[src/rtl/loopback_status_pack.sv]
// Loopback link status: debounced link FSM, good/bad frame counters and sticky error bits packed into one word.
// Build with LOOPBACK_STATUS_TIMEOUT_EN defined to add the idle-timeout sticky bit (status_word[28]).
module loopback_status_pack #(
    parameter int DEBOUNCE_LEN = 1024,
    parameter int TIMEOUT_LEN  = 1048576
) (
    input  logic        user_clk,
    input  logic        user_rst,
    input  logic        link_raw,
    input  logic        rx_valid,
    input  logic        rx_eof,
    input  logic        rx_bad,
    input  logic        rx_overrun,
    input  logic        stat_clr,
    output logic [31:0] status_word
);

    typedef enum logic [1:0] {
        ST_DOWN      = 2'b00,
        ST_UP_PEND   = 2'b01,
        ST_UP        = 2'b10,
        ST_DOWN_PEND = 2'b11
    } link_state_t;

    // The cycle that leaves DOWN/UP already counts as the first stable cycle,
    // so the pending state exits when its counter has seen DEBOUNCE_LEN-2 more.
    localparam int          DB_LAST_INT = (DEBOUNCE_LEN > 1) ? DEBOUNCE_LEN - 2 : 0;
    localparam logic [15:0] DB_LAST     = 16'(DB_LAST_INT);
    localparam logic        DB_ONE      = (DEBOUNCE_LEN == 1);
    localparam logic [23:0] TO_LEN      = 24'(TIMEOUT_LEN);

    link_state_t r_state;
    link_state_t w_state_nxt;
    logic [15:0] r_stab_cnt;
    logic [15:0] w_stab_nxt;

    logic [15:0] r_good_cnt;
    logic [7:0]  r_bad_cnt;
    logic        r_sticky_ovr;
    logic        r_sticky_bad;
    logic        w_sticky_to;

    logic        w_eof_q;
    logic        w_good_ev;
    logic        w_bad_ev;
    logic        w_ovr_ev;
    logic [15:0] w_good_base;
    logic [7:0]  w_bad_base;
    logic [1:0]  w_state_code;

    assign w_eof_q     = rx_valid & rx_eof;
    assign w_good_ev   = w_eof_q & ~rx_bad;
    assign w_bad_ev    = w_eof_q & rx_bad;
    assign w_ovr_ev    = rx_valid & rx_overrun;
    assign w_good_base = stat_clr ? 16'd0 : r_good_cnt;
    assign w_bad_base  = stat_clr ? 8'd0 : r_bad_cnt;

    // Link FSM: state register
    always_ff @(posedge user_clk) begin
        if (user_rst) begin
            r_state    <= ST_DOWN;
            r_stab_cnt <= 16'd0;
        end else begin
            r_state    <= w_state_nxt;
            r_stab_cnt <= w_stab_nxt;
        end
    end

    // Link FSM: next state and stability counter
    always_comb begin
        w_state_nxt = r_state;
        w_stab_nxt  = r_stab_cnt;
        case (r_state)
            ST_DOWN: begin
                if (link_raw) begin
                    if (DB_ONE) w_state_nxt = ST_UP;
                    else        w_state_nxt = ST_UP_PEND;
                end
            end
            ST_UP_PEND: begin
                if (!link_raw)                  w_state_nxt = ST_DOWN;
                else if (r_stab_cnt == DB_LAST) w_state_nxt = ST_UP;
                else                            w_stab_nxt  = r_stab_cnt + 16'd1;
            end
            ST_UP: begin
                if (!link_raw) begin
                    if (DB_ONE) w_state_nxt = ST_DOWN;
                    else        w_state_nxt = ST_DOWN_PEND;
                end
            end
            ST_DOWN_PEND: begin
                if (link_raw)                   w_state_nxt = ST_UP;
                else if (r_stab_cnt == DB_LAST) w_state_nxt = ST_DOWN;
                else                            w_stab_nxt  = r_stab_cnt + 16'd1;
            end
            default: w_state_nxt = ST_DOWN;
        endcase
        if (w_state_nxt != r_state) w_stab_nxt = 16'd0;
    end

    // Counters and sticky bits; an event in the same cycle as stat_clr survives the clear.
    always_ff @(posedge user_clk) begin
        if (user_rst) begin
            r_good_cnt   <= 16'd0;
            r_bad_cnt    <= 8'd0;
            r_sticky_ovr <= 1'b0;
            r_sticky_bad <= 1'b0;
        end else begin
            r_good_cnt <= w_good_base + {15'd0, w_good_ev};
            if (w_bad_ev && (w_bad_base != 8'hFF)) r_bad_cnt <= w_bad_base + 8'd1;
            else                                   r_bad_cnt <= w_bad_base;
            r_sticky_ovr <= w_ovr_ev | (r_sticky_ovr & ~stat_clr);
            r_sticky_bad <= w_bad_ev | (r_sticky_bad & ~stat_clr);
        end
    end

`ifdef LOOPBACK_STATUS_TIMEOUT_EN
    logic [23:0] r_idle_cnt;
    logic        r_sticky_to;
    logic        w_to_hit;

    // Sticky sets only on the step that brings the idle count to TIMEOUT_LEN; the count then holds.
    assign w_to_hit = (r_state == ST_UP) && !w_eof_q && (r_idle_cnt == TO_LEN - 24'd1);

    always_ff @(posedge user_clk) begin
        if (user_rst) begin
            r_idle_cnt  <= 24'd0;
            r_sticky_to <= 1'b0;
        end else begin
            if ((r_state != ST_UP) || w_eof_q) r_idle_cnt <= 24'd0;
            else if (r_idle_cnt != TO_LEN)     r_idle_cnt <= r_idle_cnt + 24'd1;
            r_sticky_to <= w_to_hit | (r_sticky_to & ~stat_clr);
        end
    end

    assign w_sticky_to = r_sticky_to;
`else
    logic w_unused_timeout;
    assign w_unused_timeout = ^TO_LEN;
    assign w_sticky_to      = 1'b0;
`endif

    assign w_state_code = r_state;
    assign status_word  = {w_state_code[1], r_sticky_ovr, r_sticky_bad, w_sticky_to,
                           w_state_code, 2'b00, r_bad_cnt, r_good_cnt};

endmodule
[config.mk]
export PLATFORM = asap7
export DESIGN_NAME = loopback_status_pack
export DESIGN_NICKNAME = d
export VERILOG_FILES = /design/src/rtl/loopback_status_pack.sv
export SDC_FILE = /design/constraint.sdc
export NUM_CORES = 1
export LEC_CHECK = 0
export BUFFER_PORTS_ARGS = -buffer_cell BUFx2_ASAP7_75t_R
export CORE_UTILIZATION = 51
export CORNER = WC
export CTS_CLUSTER_DIAMETER = 5
export DETAILED_ROUTE_END_ITERATION = 10
export GPL_TIMING_DRIVEN = 0
export PLACE_DENSITY_LB_ADDON = 0.25
export SLEW_MARGIN = 20
export SYNTH_ARGS = -nofsm -noshare
export SYNTH_HDL_FRONTEND = slang
export SYNTH_SLANG_ARGS = --single-unit
[constraint.sdc]
# times in ps, capacitances in fF
create_clock -name user_clk -period 380 [get_ports user_clk]
set_input_delay 38 -clock user_clk [delete_from_list [all_inputs] [get_ports user_clk]]
set_output_delay 38 -clock user_clk [all_outputs]
set_load 10 [all_outputs]
==> results.yml, run 1 <==
pwr:
  p_comb_frac: 0.096
  ir_drop_v: 0.00141
  power.share.clock: 0.300
  p_switching_w: 0.0000436
  power_density_nw_per_um2: 4360
  internal_power_w: 0.000135
  seq_power_share: 0.604
  power_leakage_nw: 586
  netSwitchingFraction: 0.244
clock_tree:
  clk_path_buf_depth: 2
  cts.sinks: 44
  path_clk_slew_ps: 61
  ctsRootBufferMaster: "BUFx2"
  cts_made_buffers: 5
  h-tree-depth: 2
  cts_tree: "done"
  clk_latency_ps: 81
detailed_routing:
  drt-wirelength-per-cell_um: 1.43
  wl_m2_um: 230
  drc: 0
  wl_m4_um: 49
  firstDrtPassIters: 3
  via_per_inst: 6.12
  dr.first_iter.drc_count: 34
  wl_m3_um: 281
  postRouteAntennaNets: 0
  totalWireLength_um: 578
  num_vias: 2468
global_route:
  overflow: 0
  grt_pass1_vias: 2254
  grt_max_degree: 13
  grt_pass1_wl_um: 927
  track_usage: 0.0706
synth:
  synth_top_area_cell: "DFFHQNx1"
  yosysMostFrequentCell: "DFFHQNx1"
  yosys_register_bits: 44
  synth_commonest_cells: "44 x DFFHQNx1, 35 x INVx1, 25 x OR3x1"
  yosysTopAreaCellShare: 0.392
  synth_cells: 259
  netlist_area_um2: 32.7
  synth-async-reset-ratio: 0
  synth_flop_cell: "DFFHQNx1"
  synth_warnings: 1
  syn-mean-instance-area_um2: 0.126
  netlist_top_cells_area: "DFFHQNx1 39%, OR3x1 6.7%, OAI21x1 5.7%"
  yosysUniqueCellTypes: 26
  yosysSeqAreaShare: 0.392
sta:
  hold_viol_final: 0
  maxSlewViolCount: 0
  setup_slack_ps: -28.0
  tightest_slew_ps: 125
  rsz0062_at_grt: "true"
  min_period_over_period: 1.07
  setup_viol_count_final: 21
  hold_ws_ps: 9.53
  fin_skew_ps: 10.0
  max_freq_mhz: 2450
  relSlewSlack: 0.610
  fin_crit_ps: 408
floorplan:
  die_w_um: 10.0
  start_util: 0.526
  rows: 29
  die_y_um: 10.0
  coreArea_um2: 62.2
  io_pins: 40
  die_area_um2: 100
worst_setup_path:
  cp.arrival_ps: 463
  crit_family: "simple AND/OR/NAND/NOR gates"
  end_kind: "register"
  start_kind: "register"
  r2r_slack_ps: -28
  crit_path_max_incr_delay_ps: 94
  cp.required_ps: 435
  worstSetupPathType: "reg -> reg"
  crit_chain: "OR4x1 -> OR3x1 -> BUFx6f -> OR4x1 -> OR3x1 -> AOI21x1"
  path_buf_inv: 1
  path_max_fanout: 4
  cpMaxStageDelayCell: "DFFHQNx1"
layout:
  area_growth_syn_to_layout_pct: 25.7
  final-instance-count-excl-fill: 403
  diodes: 0
  utilization: 0.661
  multiInputGateArea_um2: 17.1
  fillerInstances: 347
  drive_gt1_frac: 0.432
  seqCellArea_um2: 12.8
  finalNetCount: 353
job:
  maxCapViolations: 0
place:
  dp_hpwl_um: 404
  portBuffers: 34
  place_ws_ps: -54.8
  placed_cells: 353
  gp_congestion: 0.555
outcome:
  violations: "setup timing"
  status: "finished, violations left"
worst_hold_path:
  holdCritPathClass: "in -> reg"
## power groups by stage
stage	Clock [W]	Sequential, W	Combinational (W)
finish	0.0000537	0.000108	0.0000171
CTS	0.0000542	0.000108	0.0000160
global route	0.0000577	0.000108	0.0000177
floorplan	0	0.000113	0.0000118
global placement	0	0.000113	0.0000148
detailed placement	0	0.000113	0.0000148
## repair_timing
action | CTS | global route
gates resized for setup | 4 | 5
setup buffers | 31 | 9
hold buffers | 4 | 0
hold endpoints to repair | 5 | 0
setup endpoints to repair | 22 | 30
gates cloned | 0 | 1
pin swaps | 22 | 20
## through the flow
step	power (W)	cell area (um2)	TNS (ps)
final	0.000179	41.1	-229
after floorplan	0.000125	32.8	-232
after detailed placement	0.000128	37.0	-657
after CTS	0.000179	40.2	-260
after global routing	0.000184	41.1	-473
after global placement	0.000128	37.0	-618
## layout make-up
| cell class | instances | area share |
|---|---|---|
| timing repair buffer | 79 | 0.144 |
| inverter | 35 | 0.0372 |
| tie | 3 | 0.00319 |
| multi-input combinational | 163 | 0.416 |
| sequential | 44 | 0.312 |
| tap | 58 | 0.0411 |
| buffer | 14 | 0.0302 |
| clock buffer | 7 | 0.0156 |
## placed cells by master (no fill, tap or decap), types with 5 or more instances in the layout
cell and n:
AOI21x1 8, XNOR2x2 8, NOR2x1 12, INVx1 35, OR4x1 14, AND3x1 16, DFFHQNx1 44, AND2x2 14
BUFx3 6, OR3x1 24, XOR2x2 8, NAND2x1 10, OR2x2 12, BUFx2 89, OR5x1 5, OAI21x1 16
## logic make-up after synthesis
| kind of cell | count (synthesis) | synth area share |
|---|---|---|
| AND/OR/NAND/NOR | 115 | 0.325 |
| buffers and inverters | 51 | 0.0869 |
| flip-flops | 44 | 0.392 |
| AO/OA/AOI/OAI | 30 | 0.106 |
| XOR/XNOR | 18 | 0.0892 |
| other | 1 | 0.00134 |
## per-layer routing
| layer | part of all wire | track usage |
|---|---|---|
| M2 | 0.40 | 0.153 |
| M3 | 0.49 | 0.144 |
| M4 | 0.085 | 0.0218 |
| M5 | 0.028 | 0.0223 |
| M6 | 0 | 0 |
| M7 | 0 | 0 |
## state kept, by name, indices dropped and copies added, names as in the netlist
name and cells:
r_sticky_ovr 1, r_bad_cnt 8, r_good_cnt 16, r_stab_cnt 16, r_state 2, r_sticky_bad 1
## worst reg2reg max path, stage delays in order (launching register included)
cell and delay (ps):
DFFHQNx1 94, OR4x1 61, OR3x1 57, BUFx6f 35, OR4x1 64, OR3x1 52
AOI21x1 18
## worst paths after layout
check             cells past startpoint        endpoint          start
setup / recovery                      6  r_good_cnt[15]  r_good_cnt[2]
hold / removal                        3    r_sticky_ovr     rx_overrun
setup reg to reg                      6  r_good_cnt[15]  r_good_cnt[2]
hold reg to reg                       1    r_bad_cnt[7]   r_bad_cnt[7]
(Power assumes the default switching activity.)
==> inputs of run 2 (changes only) <==
CORE_UTILIZATION = 55   (was 51)
clock period = 520 ps   (was 380 ps; I/O delays follow)
==> results.yml, run 2 (synthesis results as in run 1) <==
worst_setup_path:
  r2r_start: "r_good_cnt[0]"
  cpMaxStageDelayCell: "DFFHQNx1"
  path_buf_inv: 1
  start_kind: "register"
  path_max_fanout: 10
  crit_cells: 6
  cp.arrival_ps: 499
  crit_family: "simple AND/OR/NAND/NOR gates"
  r2r_slack_ps: 76
  crit_path_max_incr_delay_ps: 114
  end_kind: "register"
  cp.required_ps: 575
  reg2reg_depth: 6
  worstSetupPathType: "reg -> reg"
  crit_chain: "OR4x1 -> OR3x1 -> BUFx6f -> OR4x1 -> OR3x1 -> AOI21x1"
  reg2reg_to: "r_good_cnt[15]"
floorplan:
  rows: 28
  start_util: 0.564
  io_pins: 40
  coreArea_um2: 58.0
  die_y_um: 9.71
  die_area_um2: 94.3
  die_w_um: 9.71
global_route:
  grt-busiest-layer: "M2"
  overflow: 0
  grt_pass1_wl_um: 891
  grt_use_m4: 0.0257
  track_usage: 0.0707
  use_m3: 0.148
  m2_usage: 0.148
  grt_pass1_vias: 2080
  grt_max_degree: 13
clock_tree:
  cts_setup_buffers: 0
  clk_latency_ps: 82
  cts_tree: "done"
  h-tree-depth: 2
  cts-resized-gates: 0
  path_clk_slew_ps: 60
  ctsRootBufferMaster: "BUFx2"
  holdBufCountCts: 0
  cts_made_buffers: 5
  clk_path_buf_depth: 2
  cts.sinks: 44
place:
  place_ws_ps: 88.8
  dp_hpwl_um: 399
  gp_congestion: 0.525
  portBuffers: 34
sta:
  min_period_over_period: 0.854
  hold_viol_final: 0
  relSlewSlack: 0.668
  setup_viol_count_final: 0
  fin_crit_ps: 444
  rsz0062_at_grt: "false"
  max_freq_mhz: 2250
  fin_tns_setup_ps: 0
  maxSlewViolCount: 0
  fin_skew_ps: 10.5
  tightest_slew_ps: 106
  setup_slack_ps: 75.9
layout:
  reg_top3: "r_good_cnt x16, r_stab_cnt x16, r_bad_cnt x8"
  finalNetCount: 310
  diodes: 0
  final_cell_mix: "53 x BUFx2, 44 x DFFHQNx1, 35 x INVx1, 25 x OR3x1"
  drive_gt1_frac: 0.348
  area_growth_syn_to_layout_pct: 14.7
  mostFrequentLayoutCell: "BUFx2"
  utilization: 0.647
detailed_routing:
  totalWireLength_um: 532
  firstDrtPassIters: 3
  dr.first_iter.drc_count: 19
  postRouteAntennaNets: 0
  num_vias: 2235
  drc: 0
  via_per_inst: 6.24
  drt-wirelength-per-cell_um: 1.49
pwr:
  total_power_w: 0.000127
  ir_drop_v: 0.00111
  power_density_nw_per_um2: 3400
  power_leakage_nw: 508
worst_hold_path:
  whs_endpoint: "r_good_cnt[0]"
  min_from: "user_rst"
  holdCritPathClass: "in -> reg"
  holdPathStages: 2
outcome:
  status: "finished clean"
job:
  maxCapViolations: 0
run 2: cell type report:
cell class,count,area [um2]
repair buffers,34,2.48
tie cells,3,0.131
multi-input cells,163,17.0
well taps,56,1.63
clock buffers,7,0.598
fillers,319,20.5
plain buffers,16,1.31
flip-flops and latches,44,12.8
inverters,35,1.53
run 2: how the worst max path moves through the flow:
stage                   from             end  slack, ps
2_1_floorplan  r_stab_cnt[4]  r_stab_cnt[12]        104
3_3_place_gp   r_stab_cnt[4]  r_stab_cnt[12]         89
3_5_place_dp   r_stab_cnt[4]  r_stab_cnt[14]         89
4_1_cts        r_good_cnt[0]  r_good_cnt[15]         79
5_1_grt        r_good_cnt[0]  r_good_cnt[15]         69
6_report       r_good_cnt[0]  r_good_cnt[15]         76
run 2: stage by stage:
| step | std cells | area [um2] | hold WS [ps] |
|---|---|---|---|
| after floorplan | 261 | 32.8 | 65.2 |
| after global placement | 351 | 36.9 | 83.4 |
| after detailed placement | 351 | 36.9 | 85.9 |
| after CTS | 358 | 37.5 | 5.55 |
| after global routing | 358 | 37.5 | 3.33 |
| final | 358 | 37.5 | 7.37 |
run 2: metal layers:
layer / part of all wire / wire, um / vias to the layer above
M1: - / - / 929
M2: 0.40 / 211 / 1181
M3: 0.51 / 269 / 95
M4: 0.062 / 33 / 30
M5: 0.034 / 18 / 0
M6: 0 / 0 / 0
M7: 0 / 0 / -
run 2: where the power goes:
part | switching (W) | internal, W | total [W] | leakage (nW)
Sequential | 0.000000407 | 0.0000788 | 0.0000793 | 111
Combinational | 0.00000719 | 0.00000322 | 0.0000108 | 388
Clock | 0.0000241 | 0.0000132 | 0.0000373 | 8.49
Total | 0.0000317 | 0.0000951 | 0.000127 | 508
==> inputs of run 3 (changes only) <==
BUFFER_PORTS_ARGS = -buffer_cell BUFx4_ASAP7_75t_R   (was -buffer_cell BUFx2_ASAP7_75t_R)
==> results.yml, run 3 (synthesis results as in run 1) <==
floorplan:
  coreArea_um2: 58.0
  die_y_um: 9.71
  die_area_um2: 94.3
  start_util: 0.564
  rows: 28
  io_pins: 40
  die_w_um: 9.71
global_route:
  track_usage: 0.0708
  grt_max_degree: 14
  grt_pass1_wl_um: 897
  grt_pass1_vias: 2109
  overflow: 0
detailed_routing:
  drc: 0
  wl_m4_um: 33
  dr.first_iter.drc_count: 25
  via_per_inst: 6.22
  postRouteAntennaNets: 0
  num_vias: 2232
  drt-wirelength-per-cell_um: 1.47
  wl_m2_um: 216
  totalWireLength_um: 528
  firstDrtPassIters: 3
  wl_m3_um: 261
clock_tree:
  h-tree-depth: 2
  cts-resized-gates: 0
  clk_path_buf_depth: 2
  ctsRootBufferMaster: "BUFx2"
  cts.sinks: 44
  cts_made_buffers: 5
  holdBufCountCts: 0
  path_clk_slew_ps: 64
  clk_latency_ps: 82
  cts_tree: "done"
  cts_setup_buffers: 0
sta:
  min_period_over_period: 0.860
  fin_skew_ps: 10.4
  rsz0062_at_grt: "false"
  hold_viol_final: 0
  relSlewSlack: 0.675
  max_freq_mhz: 2240
  maxSlewViolCount: 0
  setup_viol_count_final: 0
  tightest_slew_ps: 104
  hold_ws_ps: 6.98
  fin_tns_setup_ps: 0
  fin_crit_ps: 447
place:
  gp_congestion: 0.532
  dp_hpwl_um: 402
  portBuffers: 34
pwr:
  power_leakage_nw: 567
  power_density_nw_per_um2: 3410
  ir_drop_v: 0.00106
worst_setup_path:
  path_max_fanout: 10
  worstSetupPathType: "reg -> reg"
  cp.arrival_ps: 503
  cpMaxStageDelayCell: "DFFHQNx1"
  path_buf_inv: 1
  crit_path_max_incr_delay_ps: 115
  crit_family: "simple AND/OR/NAND/NOR gates"
  crit_chain: "OR4x1 -> OR3x1 -> BUFx6f -> OR4x1 -> OR3x1 -> AOI21x1"
  start_kind: "register"
  cp.required_ps: 576
  end_kind: "register"
layout:
  final_cell_mix: "44 x DFFHQNx1, 35 x INVx1, 34 x BUFx4, 25 x OR3x1, 20 x BUFx2"
  reg_top3: "r_good_cnt x16, r_stab_cnt x16, r_bad_cnt x8"
  utilization: 0.666
  diodes: 0
  mostFrequentLayoutCell: "DFFHQNx1"
  drive_gt1_frac: 0.350
  finalNetCount: 310
  area_growth_syn_to_layout_pct: 18.1
job:
  maxCapViolations: 0
outcome:
  status: "finished clean"
worst_hold_path:
  holdCritPathClass: "in -> reg"
run 3: cell types whose count changed in the layout (fill, tap and decap cells not counted), sizes merged:
| cell | before | now |
|---|---|---|
| INV | 35 | 36 |
run 3: layout make-up:
class	count	area [um2]
tap	56	1.63
fill	329	19.4
sequential	44	12.8
tie	3	0.131
timing repair buffer	34	3.47
clock buffer	7	0.642
inverter	35	1.53
buffer	16	1.31
multi-input combinational	163	17.0
clock inverter	1	0.0729
run 3: worst paths after layout:
check / slack (ps) / cells after the start / startpoint / to
setup / recovery: 73 / 6 / r_good_cnt[0] / r_good_cnt[15]
hold / removal: 7 / 2 / user_rst / r_good_cnt[0]
setup reg to reg: 73 / 6 / r_good_cnt[0] / r_good_cnt[15]
hold reg to reg: 83 / 1 / r_bad_cnt[7] / r_bad_cnt[7]
run 3: layer usage:
metal  GRT usage  part of all wire  vias to the layer above
M1             -                 -                      929
M2         0.154              0.41                     1158
M3         0.144              0.49                      117
M4        0.0228             0.063                       28
M5        0.0220             0.028                        0
M6             0                 0                        0
M7             0                 0                        -
run 3: stage by stage:
stage	total power, W	cell area, um2	worst slack, ps	cells
6_report	0.000132	38.6	73.0	359
5_1_grt	0.000135	38.6	63.1	359
4_1_cts	0.000133	38.6	74.9	359
3_5_place_dp	0.0000941	37.9	89.9	351
3_3_place_gp	0.0000941	37.9	89.2	351
2_1_floorplan	0.0000913	32.8	104	261
run 3: power breakdown:
| part | internal [W] | leakage [nW] | switching (W) |
|---|---|---|---|
| registers | 0.0000788 | 111 | 0.000000406 |
| clock network | 0.0000162 | 11.0 | 0.0000248 |
| logic | 0.00000377 | 445 | 0.00000719 |
